**config.mk**
```make
export PLATFORM = ihp-sg13g2
export DESIGN_NAME = karatsuba_mul_param_flat
export DESIGN_NICKNAME = d
export VERILOG_FILES = /design/src/rtl/karatsuba_mul_param_if.sv /design/src/rtl/karatsuba_mul_param.sv /design/src/flat_wrapper.sv
export SDC_FILE = /design/constraint.sdc
export NUM_CORES = 1
export LEC_CHECK = 0
export BUFFER_PORTS_ARGS = -buffer_cell sg13g2_buf_2
export CAP_MARGIN = 20
export CORE_ASPECT_RATIO = 1.75
export CORE_MARGIN = 35
export CORE_UTILIZATION = 55
export CTS_BUF_LIST = sg13g2_buf_16
export DETAILED_ROUTE_END_ITERATION = 8
export PLACE_DENSITY = 0.78
export SLEW_MARGIN = 0
export SYNTH_ARGS = -nofsm -noshare
export SYNTH_HDL_FRONTEND = slang
export SYNTH_SLANG_ARGS = --single-unit
```
**constraint.sdc**
```tcl
create_clock -name clk -period 5.3 [get_ports clk]
set_clock_uncertainty 0.05 [all_clocks]
set_input_delay 1.06 -clock clk [delete_from_list [all_inputs] [get_ports clk]]
set_output_delay 1.06 -clock clk [all_outputs]
set_load 0.1 [all_outputs]
```
**src/rtl/karatsuba_mul_param_if.sv**
```systemverilog
// Request/result bundle for the iterative Karatsuba multiplier.
// The requester holds the master side: it drives start, x and y and observes
// product, done and busy.
interface karatsuba_mul_param_if #(
  parameter int WIDTH = 16
) ();

  logic                 start;
  logic [WIDTH-1:0]     x;
  logic [WIDTH-1:0]     y;
  logic [2*WIDTH-1:0]   product;
  logic                 done;
  logic                 busy;

  modport master (
    output start, x, y,
    input  product, done, busy
  );

  modport slave (
    input  start, x, y,
    output product, done, busy
  );

endinterface

```
**src/rtl/karatsuba_mul_param.sv**
```systemverilog
// Iterative WIDTH x WIDTH Karatsuba multiplier.
// Three H-bit Karatsuba sub-products (lo*lo, hi*hi, (lo+hi)*(lo+hi)) run in
// parallel as bit-serial shift-and-add engines for H+1 cycles, then the middle
// term is formed and the halves are recombined. The latency is fixed at H+4
// clocks from the accepting edge to done.
// Optional build macro KARATSUBA_SIGNED_EN: operands are two's complement. The
// engines work on magnitudes and the product is negated at the end when the
// operand signs differ. Without the macro, operands are unsigned and no sign
// logic exists.
module karatsuba_mul_param #(
  parameter int WIDTH = 16
) (
  input  logic                  clk,
  input  logic                  reset_n,
  karatsuba_mul_param_if.slave  bus
);

  localparam int H  = WIDTH / 2;
  localparam int EW = 2 * H + 2;        // engine accumulator width
  localparam int PW = 2 * WIDTH;        // product width
  localparam int CW = $clog2(H + 1);    // iteration counter width

  typedef enum logic [2:0] {
    IDLE,
    LOAD,
    MUL,
    COMBINE,
    FINISH
  } state_t;

  state_t            state;
  logic [WIDTH-1:0]  x_q;
  logic [WIDTH-1:0]  y_q;
  logic [CW-1:0]     cnt;
  logic [EW-1:0]     acc    [3];        // 0: z0, 1: z2, 2: w
  logic [EW-1:0]     mcand  [3];
  logic [H:0]        mplier [3];
  logic [EW-1:0]     z1;
  logic [PW-1:0]     product_q;
  logic              done_q;
`ifdef KARATSUBA_SIGNED_EN
  logic              sign_q;
`endif

  // Operand magnitudes: pass-through for unsigned, absolute value for signed.
  // The most negative value maps to 2^(WIDTH-1), which still fits unsigned.
  logic [WIDTH-1:0]  x_mag;
  logic [WIDTH-1:0]  y_mag;
`ifdef KARATSUBA_SIGNED_EN
  assign x_mag = x_q[WIDTH-1] ? (~x_q + WIDTH'(1)) : x_q;
  assign y_mag = y_q[WIDTH-1] ? (~y_q + WIDTH'(1)) : y_q;
`else
  assign x_mag = x_q;
  assign y_mag = y_q;
`endif

  logic [H-1:0]      x_lo, x_hi, y_lo, y_hi;
  logic [H:0]        x_sum, y_sum;
  assign x_lo  = x_mag[H-1:0];
  assign x_hi  = x_mag[WIDTH-1:H];
  assign y_lo  = y_mag[H-1:0];
  assign y_hi  = y_mag[WIDTH-1:H];
  assign x_sum = {1'b0, x_lo} + {1'b0, x_hi};
  assign y_sum = {1'b0, y_lo} + {1'b0, y_hi};

  // Recombine the three terms. The true product fits in PW bits, so modular
  // PW-bit arithmetic gives the same result as the wider sum truncated.
  logic [PW-1:0]     assembled;
  always_comb begin
    assembled = (PW'(acc[1][2*H-1:0]) << WIDTH)
              + (PW'(z1) << H)
              +  PW'(acc[0][2*H-1:0]);
  end

  // Control FSM and datapath registers, all advanced on the same edge.
  // NOTE: sequential state uses non-blocking assignments so every register
  // samples pre-edge values; blocking here would chain the engine updates.
  always_ff @(posedge clk or negedge reset_n) begin
    if (!reset_n) begin
      state     <= IDLE;
      x_q       <= '0;
      y_q       <= '0;
      cnt       <= '0;
      z1        <= '0;
      product_q <= '0;
      done_q    <= 1'b0;
`ifdef KARATSUBA_SIGNED_EN
      sign_q    <= 1'b0;
`endif
      // NOTE: the engine arrays are a handful of flops, not a RAM, so they are
      // reset like any other register and never start from stale contents.
      for (int i = 0; i < 3; i++) begin
        acc[i]    <= '0;
        mcand[i]  <= '0;
        mplier[i] <= '0;
      end
    end else begin
      unique case (state)
        IDLE: begin
          done_q <= 1'b0;
          if (bus.start) begin
            x_q   <= bus.x;
            y_q   <= bus.y;
            state <= LOAD;
          end
        end

        LOAD: begin
`ifdef KARATSUBA_SIGNED_EN
          sign_q    <= x_q[WIDTH-1] ^ y_q[WIDTH-1];
`endif
          mcand[0]  <= EW'(x_lo);
          mplier[0] <= {1'b0, y_lo};
          mcand[1]  <= EW'(x_hi);
          mplier[1] <= {1'b0, y_hi};
          mcand[2]  <= EW'(x_sum);
          mplier[2] <= y_sum;
          for (int i = 0; i < 3; i++) acc[i] <= '0;
          cnt       <= '0;
          state     <= MUL;
        end

        MUL: begin
          for (int i = 0; i < 3; i++) begin
            if (mplier[i][0]) acc[i] <= acc[i] + mcand[i];
            mcand[i]  <= mcand[i] << 1;
            mplier[i] <= mplier[i] >> 1;
          end
          cnt <= cnt + CW'(1);
          if (cnt == CW'(H)) state <= COMBINE;
        end

        COMBINE: begin
          // w >= z0 + z2 always, so the middle term never goes negative.
          z1    <= acc[2] - acc[0] - acc[1];
          state <= FINISH;
        end

        FINISH: begin
`ifdef KARATSUBA_SIGNED_EN
          product_q <= sign_q ? (~assembled + PW'(1)) : assembled;
`else
          product_q <= assembled;
`endif
          done_q    <= 1'b1;
          state     <= IDLE;
        end

        default: state <= IDLE;
      endcase
    end
  end

  assign bus.product = product_q;
  assign bus.done    = done_q;
  assign bus.busy    = (state != IDLE);

endmodule

```
**src/flat_wrapper.sv**
```systemverilog
// flat-port wrapper written by rule: the top's interface ports become plain ports
module karatsuba_mul_param_flat 
#(
  parameter int WIDTH = 16
)
  (clk, reset_n, bus_start, bus_x, bus_y, bus_product, bus_done, bus_busy);
  karatsuba_mul_param_if #(.WIDTH(WIDTH)) bus_i ();
  input  logic clk;
  input  logic reset_n;
  input wire logic [$bits(bus_i.start)-1:0] bus_start;
  input wire logic [$bits(bus_i.x)-1:0] bus_x;
  input wire logic [$bits(bus_i.y)-1:0] bus_y;
  output wire logic [$bits(bus_i.product)-1:0] bus_product;
  output wire logic [$bits(bus_i.done)-1:0] bus_done;
  output wire logic [$bits(bus_i.busy)-1:0] bus_busy;
  assign bus_i.start = bus_start;
  assign bus_i.x = bus_x;
  assign bus_i.y = bus_y;
  assign bus_product = bus_i.product;
  assign bus_done = bus_i.done;
  assign bus_busy = bus_i.busy;
  karatsuba_mul_param #(.WIDTH(WIDTH)) u_core (.clk(clk), .reset_n(reset_n), .bus(bus_i));
endmodule
```
Yosys cells after proc, flatten, opt, wreduce, memory -nomap -nowiden
Cells that the tools add are included.
{"block": "word_totals", "ff_bits": 225, "in_bits": 35}
{"block": "classes", "n_eq_ne": 10, "n_reduce_logical": 9, "n_addsub": 10, "muxes": 11}
{"operator": "$pmux W54 S2", "count": 2}
{"operator": "$add A18 B18 Y18", "count": 3}
{"operator": "$mux W18", "count": 3}
{"operator": "$pmux W27 S2", "count": 1}
{"operator": "$sub A18 B18 Y18", "count": 2}
{"operator": "$add A32 B16 Y32", "count": 1}
{"operator": "$add A32 B26 Y32", "count": 1}
{"operator": "$add A8 B8 Y9", "count": 2}
{"operator": "$pmux W3 S4", "count": 1}
{"operator": "$reduce_and A2 Y1", "count": 5}
{"operator": "$ne A2 B1 Y1 const B", "count": 4}
{"operator": "$pmux W4 S2", "count": 1}
{"operator": "$eq A3 B2 Y1 const B", "count": 2}
{"operator": "$mux W3", "count": 2}
{"operator": "$add A4 B1 Y4 const B", "count": 1}
{"operator": "$eq A4 B4 Y1 const B", "count": 1}
{"operator": "$reduce_bool A2 Y1", "count": 2}
{"operator": "$eq A3 B1 Y1 const B", "count": 1}
{"operator": "$eq A3 B3 Y1 const B", "count": 1}
{"operator": "$logic_not A3 Y1", "count": 1}
{"operator": "$reduce_bool A3 Y1", "count": 1}
{"operator": "$ne A2 B2 Y1 const B", "count": 1}
{"operator": "$pmux W1 S2", "count": 1}

Logic depth before layout (Yosys ltp)
Gate-level depths: netlist of run 1.
{"block": "depth", "depth_word": 3, "ltp_mapped": 20}

Worst setup path after synthesis of run 1
Ideal clock, no wire load.
{"block": "synth_path", "path_type": "register to register", "start": "register u_core.acc[41] in the netlist's numbering", "end": "register u_core.z1[17]", "path_stages_with_launch": 19, "setup_ps": 126, "arrival_ps": 2265, "path_slack_ps": 2859, "required_time_ps": 5124, "period_less_slack_ps": 2441, "cell_sequence": "dfrbpq_1 -> buf_16 -> xnor2_1 -> xnor2_1 -> a221oi_1 -> or4_1 -> buf_4 -> a21o_1 -> a221oi_1 -> o21ai_1 -> or3_1 -> a21oi_2 -> nor3_2 -> buf_8 -> a22oi_1 -> nand4_1 -> a221oi_1 -> xnor2_1 -> o21ai_1"}
{"block": "synth_between", "elab_chain_len": 2}
{"item": "start: declaration", "line": "karatsuba_mul_param.sv:35", "source": "logic [EW-1:0] acc [3];"}
{"item": "start signal: indexed assignment", "line": "karatsuba_mul_param.sv:125", "source": "if (mplier[i][0]) acc[i] <= acc[i] + mcand[i];"}
{"item": "$sub A18 B18 Y18 (2 in a row)", "line": "karatsuba_mul_param.sv:135", "source": "z1 <= acc[2] - acc[0] - acc[1];"}
{"item": "end signal: assignment", "line": "karatsuba_mul_param.sv:135"}
{"item": "end: declaration", "line": "karatsuba_mul_param.sv:38", "source": "logic [EW-1:0] z1;"}
No other way between the ends.
A chain may end at the register's enable or synchronous reset.

Final worst setup path of run 1
{"block": "layout_path", "start": "register u_core.acc[38] in the netlist's numbering", "end": "register u_core.acc[52] in the netlist's numbering"}
{"block": "layout_between", "elab_chain_len": 3}
{"item": "$add A18 B18 Y18", "line": "karatsuba_mul_param.sv:125"}
{"item": "$mux W18", "line": "karatsuba_mul_param.sv:125"}
{"item": "$pmux W54 S2", "line": "karatsuba_mul_param.sv:98", "source": "unique case (state)"}
No other way between the ends. The select of a mux whose other input is x is not followed.

==> results.yml, run 1 <==
run_status:
  status: "complete, no violations"
critical_path:
  rrSetupSlack_ns: 2.41
  path_max_fanout: 7
  cp_common_cell: "nor4_1"
  crit_start: "u_core.acc[38]"
  timing.rr.end: "u_core.acc[52]"
  endpoint_kind: "register"
  cp_num_cells: 16
  cp_cell_sequence: "buf_1, or2_1, nand3_1, nand4_1, and4_1, or2_1, o21ai_1, a221oi_1, nor4_1, nor4_1, nor4_1, a221oi_1, nand2b_1, xor2_1, and4_1, a21o_1"
  worst-r2r-cell-count: 16
  path_delay_family: "simple AND/OR/NAND/NOR gates"
  cp.arrival_ns: 2.98
  cp_slowest_stage_delay_ns: 0.34
  rr_startpoint: "u_core.acc[38]"
  slowest_stage: "nor4_1"
  critPathKind: "reg -> reg"
  critPathCapture: "u_core.acc[52]"
  cp.required_ns: 5.38
  critPathBufInv: 1
  start_kind: "register"
clock_tree:
  cts.clk_slew.worst_paths_ns: 0.03
  clock_sinks: 223
  cts_buffer_depth: 3
  clk-insertion-delay-late_ns: 0.25
  htree_levels: 2
  cts_hold_buf: 0
  cts_setup_buffers: 0
  cts-buffers-inserted: 33
  cts_root_buf: "buf_16"
  cts_tree: "done"
  cts.repair.resized: 0
sta:
  maxSlewHeadroom_pct: 78.4
  tightest_slew_ns: 0.542
  rsz0062_at_grt: "false"
  setup_viol: 0
  fmax_mhz: 346
  hold-worst-slack_ns: 0.228
  tns_ns: 0
  hold_viol: 0
  drv_fanout: 0
  period_needed_ns: 2.89
  setup_ws_ns: 2.41
  min_period_over_period_pct: 54.6
  drv_slew: 0
floorplanning:
  n_tap_cell: 0
  start_util_pct: 56.0
  fp.dieH_um: 366
  core-area_um2: 49000
  io_pins: 69
  die_w_um: 239
  die_area_um2: 87400
  num_rows: 77
cells_and_area:
  final_cell_count_no_fill: 1967
  final-seq-area_um2: 10900
  final_cell_mix: "o21ai_1, nand2_1, dfrbpq_1, buf_1, xnor2_1"
  nets: 2003
  synthToLayoutAreaGrowth_pct: 4.34
  multiInputGateArea_um2: 13900
  n_fill_cell: 2675
  drive_gt1_share_pct: 5.90
  antenna_cells: 0
  layout_commonest_cell: "o21ai_1"
route:
  wl_metal3_mm: 18.7
  drt-metal2-wl_mm: 28.0
  vias: 13152
  first_pass_iters: 4
  drtIter0Drc: 945
  via_per_inst: 6.69
  ant_nets: 0
  highest_layer: "Metal5"
  routed-wl-metal4_mm: 3.88
  wl_mm: 50.7
  drc: 0
  wl_per_cell_um: 25.8
yosys:
  yosys_warnings: 1
  synth-compound-area-share_pct: 18.6
  synth_top_cell_area_share_pct: 39.8
  ys_seq_elements: 223
  ys_top_cells_by_area: "dfrbpq_1, o21ai_1, xnor2_1"
  yosysTopAreaCell: "dfrbpq_1"
  synth_comb_area_leader: "simple AND/OR/NAND/NOR gates"
  synth_mux_area_share_pct: 2.91
  synth-simple-area-share_pct: 19.8
  syn-cell-area_um2: 27500
  synth_flop_cell: "dfrbpq_1"
  synth_area_per_cell_um2: 14.0
  synth_nets: 2002
  yosysSeqAreaShare_pct: 39.8
  synth-xor-area-share_pct: 9.24
  synth_cell_type_count: 36
  synth_cells: 1967
global_routing:
  grt_max_degree: 9
  grt-ovfl-total: 0
  grt_first_pass_wirelength_mm: 79.8
  grt_use_total_pct: 7.50
  grt_pass1_vias: 11955
  antenna_found_initial: 0
flow_run:
  drv_cap: 0
power_and_ir_drop:
  power.density_nw_per_um2: 333
  vdd_drop_max_v: 0.0110
  p_leak_nw: 1420
placement:
  pre_cts_ws_ns: 2.49
  dp_cells: 1933
  port_buffers: 68
  gp_congestion: 0.508
  dp_hpwl_mm: 40.3
hold_path:
  min_path_type: "reg -> reg"
-- flip-flops by register name, summed over array words and instances, names as in the netlist --
| register | cells |
|---|---|
| u_core.acc | 54 |
| u_core.mcand | 54 |
| u_core.bus.product | 32 |
| u_core.mplier | 25 |
| u_core.z1 | 18 |
| u_core.x_mag | 16 |
| u_core.y_mag | 16 |
| u_core.cnt | 4 |
| u_core.state | 3 |
| u_core.bus.done | 1 |
-- metrics by stage --
step	util (%)	cell area, µm²	total power [mW]
6_report	58.5	28700	9.55
2_1_floorplan	-	27500	7.35
5_1_grt	58.5	28700	10.1
3_5_place_dp	55.4	27200	8.14
4_1_cts	58.5	28700	9.54
3_3_place_gp	55.4	27200	8.00
-- cells in the mapped netlist, types with 7 or more instances --
cell        n
o21ai_1   247
nand2_1   230
dfrbpq_1  223
buf_1     207
xnor2_1   138
nor2_1    135
a21oi_1   134
inv_1     118
a22oi_1    60
a21o_1     49
nand3_1    46
mux2_1     44
and2_1     43
xor2_1     37
buf_2      35
nand2b_1   35
nor3_1     22
a221oi_1   21
nand4_1    20
nor2b_1    20
or2_1      16
and3_1     15
or3_1      15
nor4_1     13
and4_1     12
buf_4       7
-- worst min path at each step --
stage	start	endpoint	slack (ns)	depth (start not counted)
2_1_floorplan	u_core.mplier[15]	u_core.mplier[15]	0.21	2
3_3_place_gp	u_core.bus.product[23]	u_core.bus.product[23]	0.22	2
5_1_grt	u_core.bus.product[25]	u_core.bus.product[25]	0.24	2
6_report	u_core.bus.product[10]	u_core.bus.product[10]	0.23	2
3_5_place_dp	u_core.bus.product[19]	u_core.bus.product[19]	0.22	2
4_1_cts	u_core.bus.product[28]	u_core.bus.product[28]	0.23	2
-- worst min-delay path, cell delays in order, from the launching register on --
cell and delay [ns]:
dfrbpq_1 0.17, nand2_1 0.03, o21ai_1 0.04
-- routing by layer --
layer	global-route usage, %	vias up
Metal5	0	-
Metal2	21.5	5928
Metal4	0.341	7
Metal1	-	6691
Metal3	9.59	526
-- power by group --
part | total (mW) | internal (mW) | switching, mW
Sequential | 3.77 | 3.26 | 0.509
Combinational | 4.39 | 1.69 | 2.69
Clock | 1.38 | 0.906 | 0.478
Total | 9.55 | 5.86 | 3.68
-- layout make-up --
type                            count  area share [%]
Inverter                          119            2.27
Clock buffer                       33            5.22
Timing Repair Buffer              218            5.95
Sequential cell                   223            38.1
Multi-Input combinational cell   1373            48.5
Clock inverter                      1          0.0190
-- logic make-up (layout without fill, tap and decap cells) --
logic type	after synthesis	after routing
compound gates	516	516
xor+xnor	175	175
buf+inv	371	371
flops	223	223
mux	44	44
simple gates	638	638
No activity file was read; power rests on OpenSTA's default activity.
==> inputs of run 2 (changes only) <==
--- a/config.mk
+++ b/config.mk
@@ -5,6 +5,7 @@
 export SDC_FILE = /design/constraint.sdc
 export NUM_CORES = 1
 export LEC_CHECK = 0
+export ABC_AREA = 1
 export BUFFER_PORTS_ARGS = -buffer_cell sg13g2_buf_2
 export CAP_MARGIN = 20
 export CORE_ASPECT_RATIO = 1.75
@@ -12,7 +13,7 @@
 export CORE_UTILIZATION = 55
 export CTS_BUF_LIST = sg13g2_buf_16
 export DETAILED_ROUTE_END_ITERATION = 8
-export PLACE_DENSITY = 0.78
+export PLACE_DENSITY = 0.82
 export SLEW_MARGIN = 0
 export SYNTH_ARGS = -nofsm -noshare
 export SYNTH_HDL_FRONTEND = slang
==> constraint.sdc (replaced) <==
create_clock -name clk -period 2.3 [get_ports clk]
set_clock_uncertainty 0.05 [all_clocks]
set_input_delay 0.46 -clock clk [delete_from_list [all_inputs] [get_ports clk]]
set_output_delay 0.46 -clock clk [all_outputs]
set_load 0.1 [all_outputs]
==> run 2 against run 1 <==
Compared with the run above:
- the run now ends with negative setup slack unresolved
- sequential share of layout area up 2.1 points
- maximum frequency up 24%
- global-route usage down 0.27 points
- die area down 9.9%
- register-to-register slack worse by 2.4 ns
- cell count up 1.9%
- critical endpoint is now u_core.bus.product[10]
- largest cell class unchanged
- highest routed layer unchanged
==> results.yml, run 2 <==
cells_and_area:
  layout_commonest_cell: "nand2_1"
  final_cell_mix: "nand2_1, buf_1, inv_1, dfrbpq_1, a21oi_1"
  nets: 2040
  synthToLayoutAreaGrowth_pct: 14.0
  finalInstanceArea_um2: 27300
  fin_util_pct: 63.7
  antenna_cells: 0
  drive_gt1_share_pct: 10.0
global_routing:
  grt_max_degree: 9
  grt_pass1_vias: 10849
  grt-ovfl-total: 0
  antenna_found_initial: 0
  grt_first_pass_wirelength_mm: 69.8
  grt_use_total_pct: 7.23
sta:
  drv_slew: 0
  min_period_over_period_pct: 101
  setup_ws_ns: -0.0316
  tightest_slew_ns: 0.510
  maxSlewHeadroom_pct: 79.7
  drv_fanout: 0
  hold_viol: 0
  setup_viol: 2
  hold-worst-slack_ns: 0.239
  rsz0062_at_grt: "true"
  period_needed_ns: 2.33
  fmax_mhz: 429
critical_path:
  path_max_fanout: 2
  worst-r2r-cell-count: 26
  slowest_stage: "dfrbpq_1"
  cp_slowest_stage_delay_ns: 0.20
  cp.required_ns: 2.38
  endpoint_kind: "register"
  cp_common_cell: "buf_1"
  start_kind: "register"
  critPathKind: "reg -> reg"
  cp.arrival_ns: 2.41
clock_tree:
  htree_levels: 2
  cts-buffers-inserted: 33
  clock_sinks: 223
  cts_buffer_depth: 3
  clk-insertion-delay-late_ns: 0.25
  cts_tree: "done"
  cts.clk_slew.worst_paths_ns: 0.03
  cts_root_buf: "buf_16"
power_and_ir_drop:
  vdd_drop_max_v: 0.0330
  p_leak_nw: 1150
  power.density_nw_per_um2: 760
yosys:
  synth_flop_cell: "dfrbpq_1"
  synth_cells: 1740
  yosysSeqAreaShare_pct: 45.6
  syn-cell-area_um2: 23900
  synth_nets: 1775
  yosys_warnings: 1
  yosysMostFrequentCell: "nand2_1"
  synth_area_per_cell_um2: 13.8
  synth_top_cell_area_share_pct: 45.6
  ys_top_cells_by_area: "dfrbpq_1, nand2_1, a21oi_1"
  ys_seq_elements: 223
  synth_cell_type_count: 28
  synthTopCellsByCount: "nand2_1, dfrbpq_1, inv_1"
  yosysTopAreaCell: "dfrbpq_1"
floorplanning:
  start_util_pct: 55.9
  io_pins: 69
  core-area_um2: 42800
  die_area_um2: 78800
  fp.dieH_um: 346
  die_w_um: 228
  num_rows: 72
  n_tap_cell: 0
placement:
  place_area_um2: 24900
  dp_hpwl_mm: 35.2
  gp_congestion: 0.502
  port_buffers: 68
hold_path:
  min_path_type: "reg -> reg"
  whs_path_depth: 2
route:
  drc: 0
  via_per_inst: 6.17
  wl_mm: 47.6
  wl_per_cell_um: 23.8
  first_pass_iters: 5
  vias: 12355
  drtIter0Drc: 816
  ant_nets: 0
flow_run:
  drv_cap: 0
run_status:
  status: "finished with violations"
  violations: "negative setup slack"
[run 2: path summary, 6_finish.rpt]
kind / start / end / slack [ns]
min: u_core.bus.product[0] / u_core.bus.product[0] / 0.24
max: u_core.acc[44] / u_core.bus.product[10] / -0.03
max in group asynchronous: reset_n / u_core.acc[34] / 1.08
min in group asynchronous: reset_n / u_core.y_mag[8] / 0.46
max reg2reg: u_core.acc[44] / u_core.bus.product[10] / -0.03
min reg2reg: u_core.bus.product[0] / u_core.bus.product[0] / 0.24
[run 2: power breakdown]
part           switching [mW]  internal (mW)  total, mW
clock                    1.11           2.09       3.20
combinational            5.83           3.37       9.20
sequential              0.852           7.50       8.35
total                    7.79           13.0       20.7
[run 2: stage by stage]
step / worst slack (ns) / std cells / total power, mW / TNS (ns)
finish: -0.0316 / 2004 / 20.7 / -0.0396
CTS: 0.0387 / 1894 / 20.1 / 0
floorplan: 0.339 / 1740 / 14.8 / 0
global placement: 0.181 / 1860 / 16.6 / 0
detailed placement: 0.0358 / 1860 / 16.9 / 0
global route: -0.152 / 2004 / 22.0 / -1.51
[run 2: layout make-up]
class                           count  area, µm²
Fill cell                        2163      15600
Inverter                          221       1210
Sequential cell                   223      11000
Clock buffer                       33       1500
Multi-Input combinational cell   1224      11300
Clock inverter                      1       5.44
Timing Repair Buffer              302       2350
[run 2: critical path: cells and delay by family (launching register included)]
family          cells  cell delay, ns
buf+inv            22            1.55
compound gates      2            0.23
xor+xnor            1            0.10
flops               1            0.20
simple gates        1            0.07
[run 2: cells by family after synthesis]
group	after synthesis	share of synthesized area [%]
AND/OR/NAND/NOR	769	26.4
AO/OA/AOI/OAI	344	13.4
buffers and inverters	293	7.56
flip-flops	223	45.6
XOR/XNOR	93	5.64
multiplexers	18	1.36
[run 2: routing by layer]
layer / track usage [%] / vias up / routed length (µm)
Metal5: 0 / - / 3
Metal4: 0.0484 / 4 / 4400
Metal3: 10.1 / 590 / 17800
Metal2: 19.7 / 5507 / 25500
Metal1: - / 6254 / -
[run 2: repair_timing]
item / 4_1_cts / 5_1_grt
hold buffers: 0 / 0
setup buffers: 0 / 110
endpoints found under the setup margin: 0 / 19
resized for setup: 0 / 35
==> inputs of run 3 (changes only) <==
==> constraint.sdc (replaced) <==
create_clock -name clk -period 2.1 [get_ports clk]
set_clock_uncertainty 0.05 [all_clocks]
set_input_delay 0.42 -clock clk [delete_from_list [all_inputs] [get_ports clk]]
set_output_delay 0.42 -clock clk [all_outputs]
set_load 0.1 [all_outputs]
==> run 3 against run 2 <==
Compared with the run above:
- the run still ends with negative setup slack unresolved
- cell count increased by 1.7%
- register-to-register slack got worse by 0.07 ns
- design area increased by 1.2%
- via count decreased by 0.43%
- utilization increased by 0.76 points
- highest routed layer is now Metal4
- combinational power increased by 12%
- die area unchanged
- global-route usage increased by 0.46 points
- sequential share of layout area decreased by 0.48 points
- largest power group unchanged
- sequential power increased by 9.2%
- largest cell class unchanged
==> results.yml, run 3 (same netlist as run 2, synthesis figures left out) <==
run_status:
  status: "finished with violations"
  violations: "negative setup slack"
clock_tree:
  clk-insertion-delay-late_ns: 0.25
  cts_tree: "done"
  cts_root_buf: "buf_16"
  cts.clk_slew.worst_paths_ns: 0.03
  cts_buffer_depth: 3
  htree_levels: 2
  clock_sinks: 223
  cts_hold_buf: 0
  cts-buffers-inserted: 33
hold_path:
  min_path_type: "reg -> reg"
  worstHoldStart: "u_core.bus.product[25]"
critical_path:
  start_kind: "register"
  rr_startpoint: "u_core.acc[1]"
  cp.arrival_ns: 2.29
  path_max_fanout: 2
  cp.required_ns: 2.18
  critPathKind: "reg -> reg"
  endpoint_kind: "register"
  crit_start: "u_core.acc[1]"
global_routing:
  use_metal3_pct: 10.4
  grt.busiest_layer: "Metal2"
  grt_max_degree: 9
  grt_first_pass_wirelength_mm: 73.2
  grt-ovfl-total: 0
  gr-usage-metal2_pct: 20.7
  gr-usage-metal4_pct: 0.721
  antenna_found_initial: 0
  grt_use_total_pct: 7.69
  grt_pass1_vias: 11241
route:
  vias: 12302
  ant_nets: 0
  via_per_inst: 6.03
  drc: 0
  wl_metal3_mm: 17.9
  first_pass_iters: 5
  drt-metal2-wl_mm: 25.9
  wl_per_cell_um: 23.3
  wl_mm: 47.6
  drtIter0Drc: 682
  routed-wl-metal4_mm: 3.74
power_and_ir_drop:
  p_leak_nw: 1130
  seq_power_share_pct: 39.8
  power.density_nw_per_um2: 831
  p_int_mw: 14.4
  vdd_drop_max_v: 0.0205
  clockPowerShare_pct: 15.2
  switching_share_pct: 37.3
  combPwrFrac_pct: 45.0
  switchingPower_mw: 8.55
cells_and_area:
  final_cell_mix: "nand2_1, buf_1, inv_1, dfrbpq_1, a21oi_1"
  synthToLayoutAreaGrowth_pct: 15.3
  layout_commonest_cell: "nand2_1"
  antenna_cells: 0
  nets: 2075
  drive_gt1_share_pct: 10.7
  fin_util_pct: 64.4
floorplanning:
  core-area_um2: 42800
  num_rows: 72
  die_area_um2: 78800
  n_tap_cell: 0
  start_util_pct: 55.9
  fp.dieH_um: 346
  die_w_um: 228
  io_pins: 69
sta:
  maxSlewHeadroom_pct: 79.7
  fmax_mhz: 453
  period_needed_ns: 2.21
  setup_viol: 10
  tightest_slew_ns: 0.508
  hold_viol: 0
  setup_ws_ns: -0.106
  drv_fanout: 0
  drv_slew: 0
  rsz0062_at_grt: "true"
  hold-worst-slack_ns: 0.238
  min_period_over_period_pct: 105
placement:
  gp_congestion: 0.504
  dp_hpwl_mm: 35.4
  port_buffers: 68
flow_run:
  drv_cap: 0
==> run 3: cell types whose count changed in the layout (fill, tap and decap cells not counted), sizes merged <==
cell / delta
buf: +35
==> run 3: per-layer routing <==
layer	vias to the layer above	part of all wire, %
Metal5	-	0
Metal4	0	7.9
Metal3	478	38
Metal2	5498	54
Metal1	6326	-
==> run 3: repair_timing <==
item	in CTS	in global routing
resized for setup	16	34
endpoints found under the setup margin	9	36
pin swaps	11	18
gates cloned	0	0
setup buffers	92	52
==> run 3: power by group through the flow <==
| stage | clock network, mW | logic [mW] | registers (mW) |
|---|---|---|---|
| finish | 3.49 | 10.3 | 9.12 |
| CTS | 3.50 | 9.91 | 9.11 |
| global placement | 0 | 9.21 | 9.07 |
| floorplan | 0 | 6.56 | 9.66 |
| detailed placement | 0 | 9.50 | 9.13 |
| global route | 3.66 | 11.4 | 9.28 |
==> run 3: area by class of cell <==
type / instances / area (µm²)
multi-input cells: 1224 / 11300
flip-flops and latches: 223 / 11000
repair buffers: 337 / 2640
clock inverters: 1 / 5.44
fillers: 2114 / 15200
inverters: 221 / 1210
clock buffers: 33 / 1500
==> run 3: per-stage QoR <==
step	area, µm²	TNS, ns	instances	total power [mW]	setup WS (ns)
floorplan	23900	0	1740	16.2	0.139
finish	27600	-0.409	2039	22.9	-0.106
detailed placement	25100	-0.581	1889	18.6	-0.133
CTS	27300	0	2015	22.5	0.000783
global placement	25100	0	1889	18.3	0.0292
global route	27600	-4.61	2039	24.4	-0.310
==> run 3: worst paths after layout <==
kind | to | slack, ns | cells after the start
setup reg to reg | u_core.acc[16] | -0.11 | 22
setup / recovery | u_core.acc[16] | -0.11 | 22
min in group asynchronous | u_core.y_mag[7] | 0.50 | 2
hold / removal | u_core.bus.product[25] | 0.24 | 2
hold reg to reg | u_core.bus.product[25] | 0.24 | 2
max in group asynchronous | u_core.acc[46] | 0.97 | 4
==> run 3: critical path, cell delays in order, from the launching register on <==
cell and delay [ns]:
dfrbpq_2 0.19, xor2_1 0.15, nand2b_2 0.07, o21ai_1 0.07
nand2_2 0.08, nand2_2 0.05, nand2_2 0.05, nand2b_1 0.06
nand3_1 0.12, nand2b_2 0.06, nand3_1 0.09, nand2b_1 0.11
nand2_2 0.08, o21ai_1 0.16, nand2b_2 0.09, nand2b_1 0.08
nand3b_1 0.14, nand2b_2 0.06, nand3_1 0.11, nand2b_2 0.06
nand3_1 0.07, nand2_1 0.05, o21ai_1 0.05
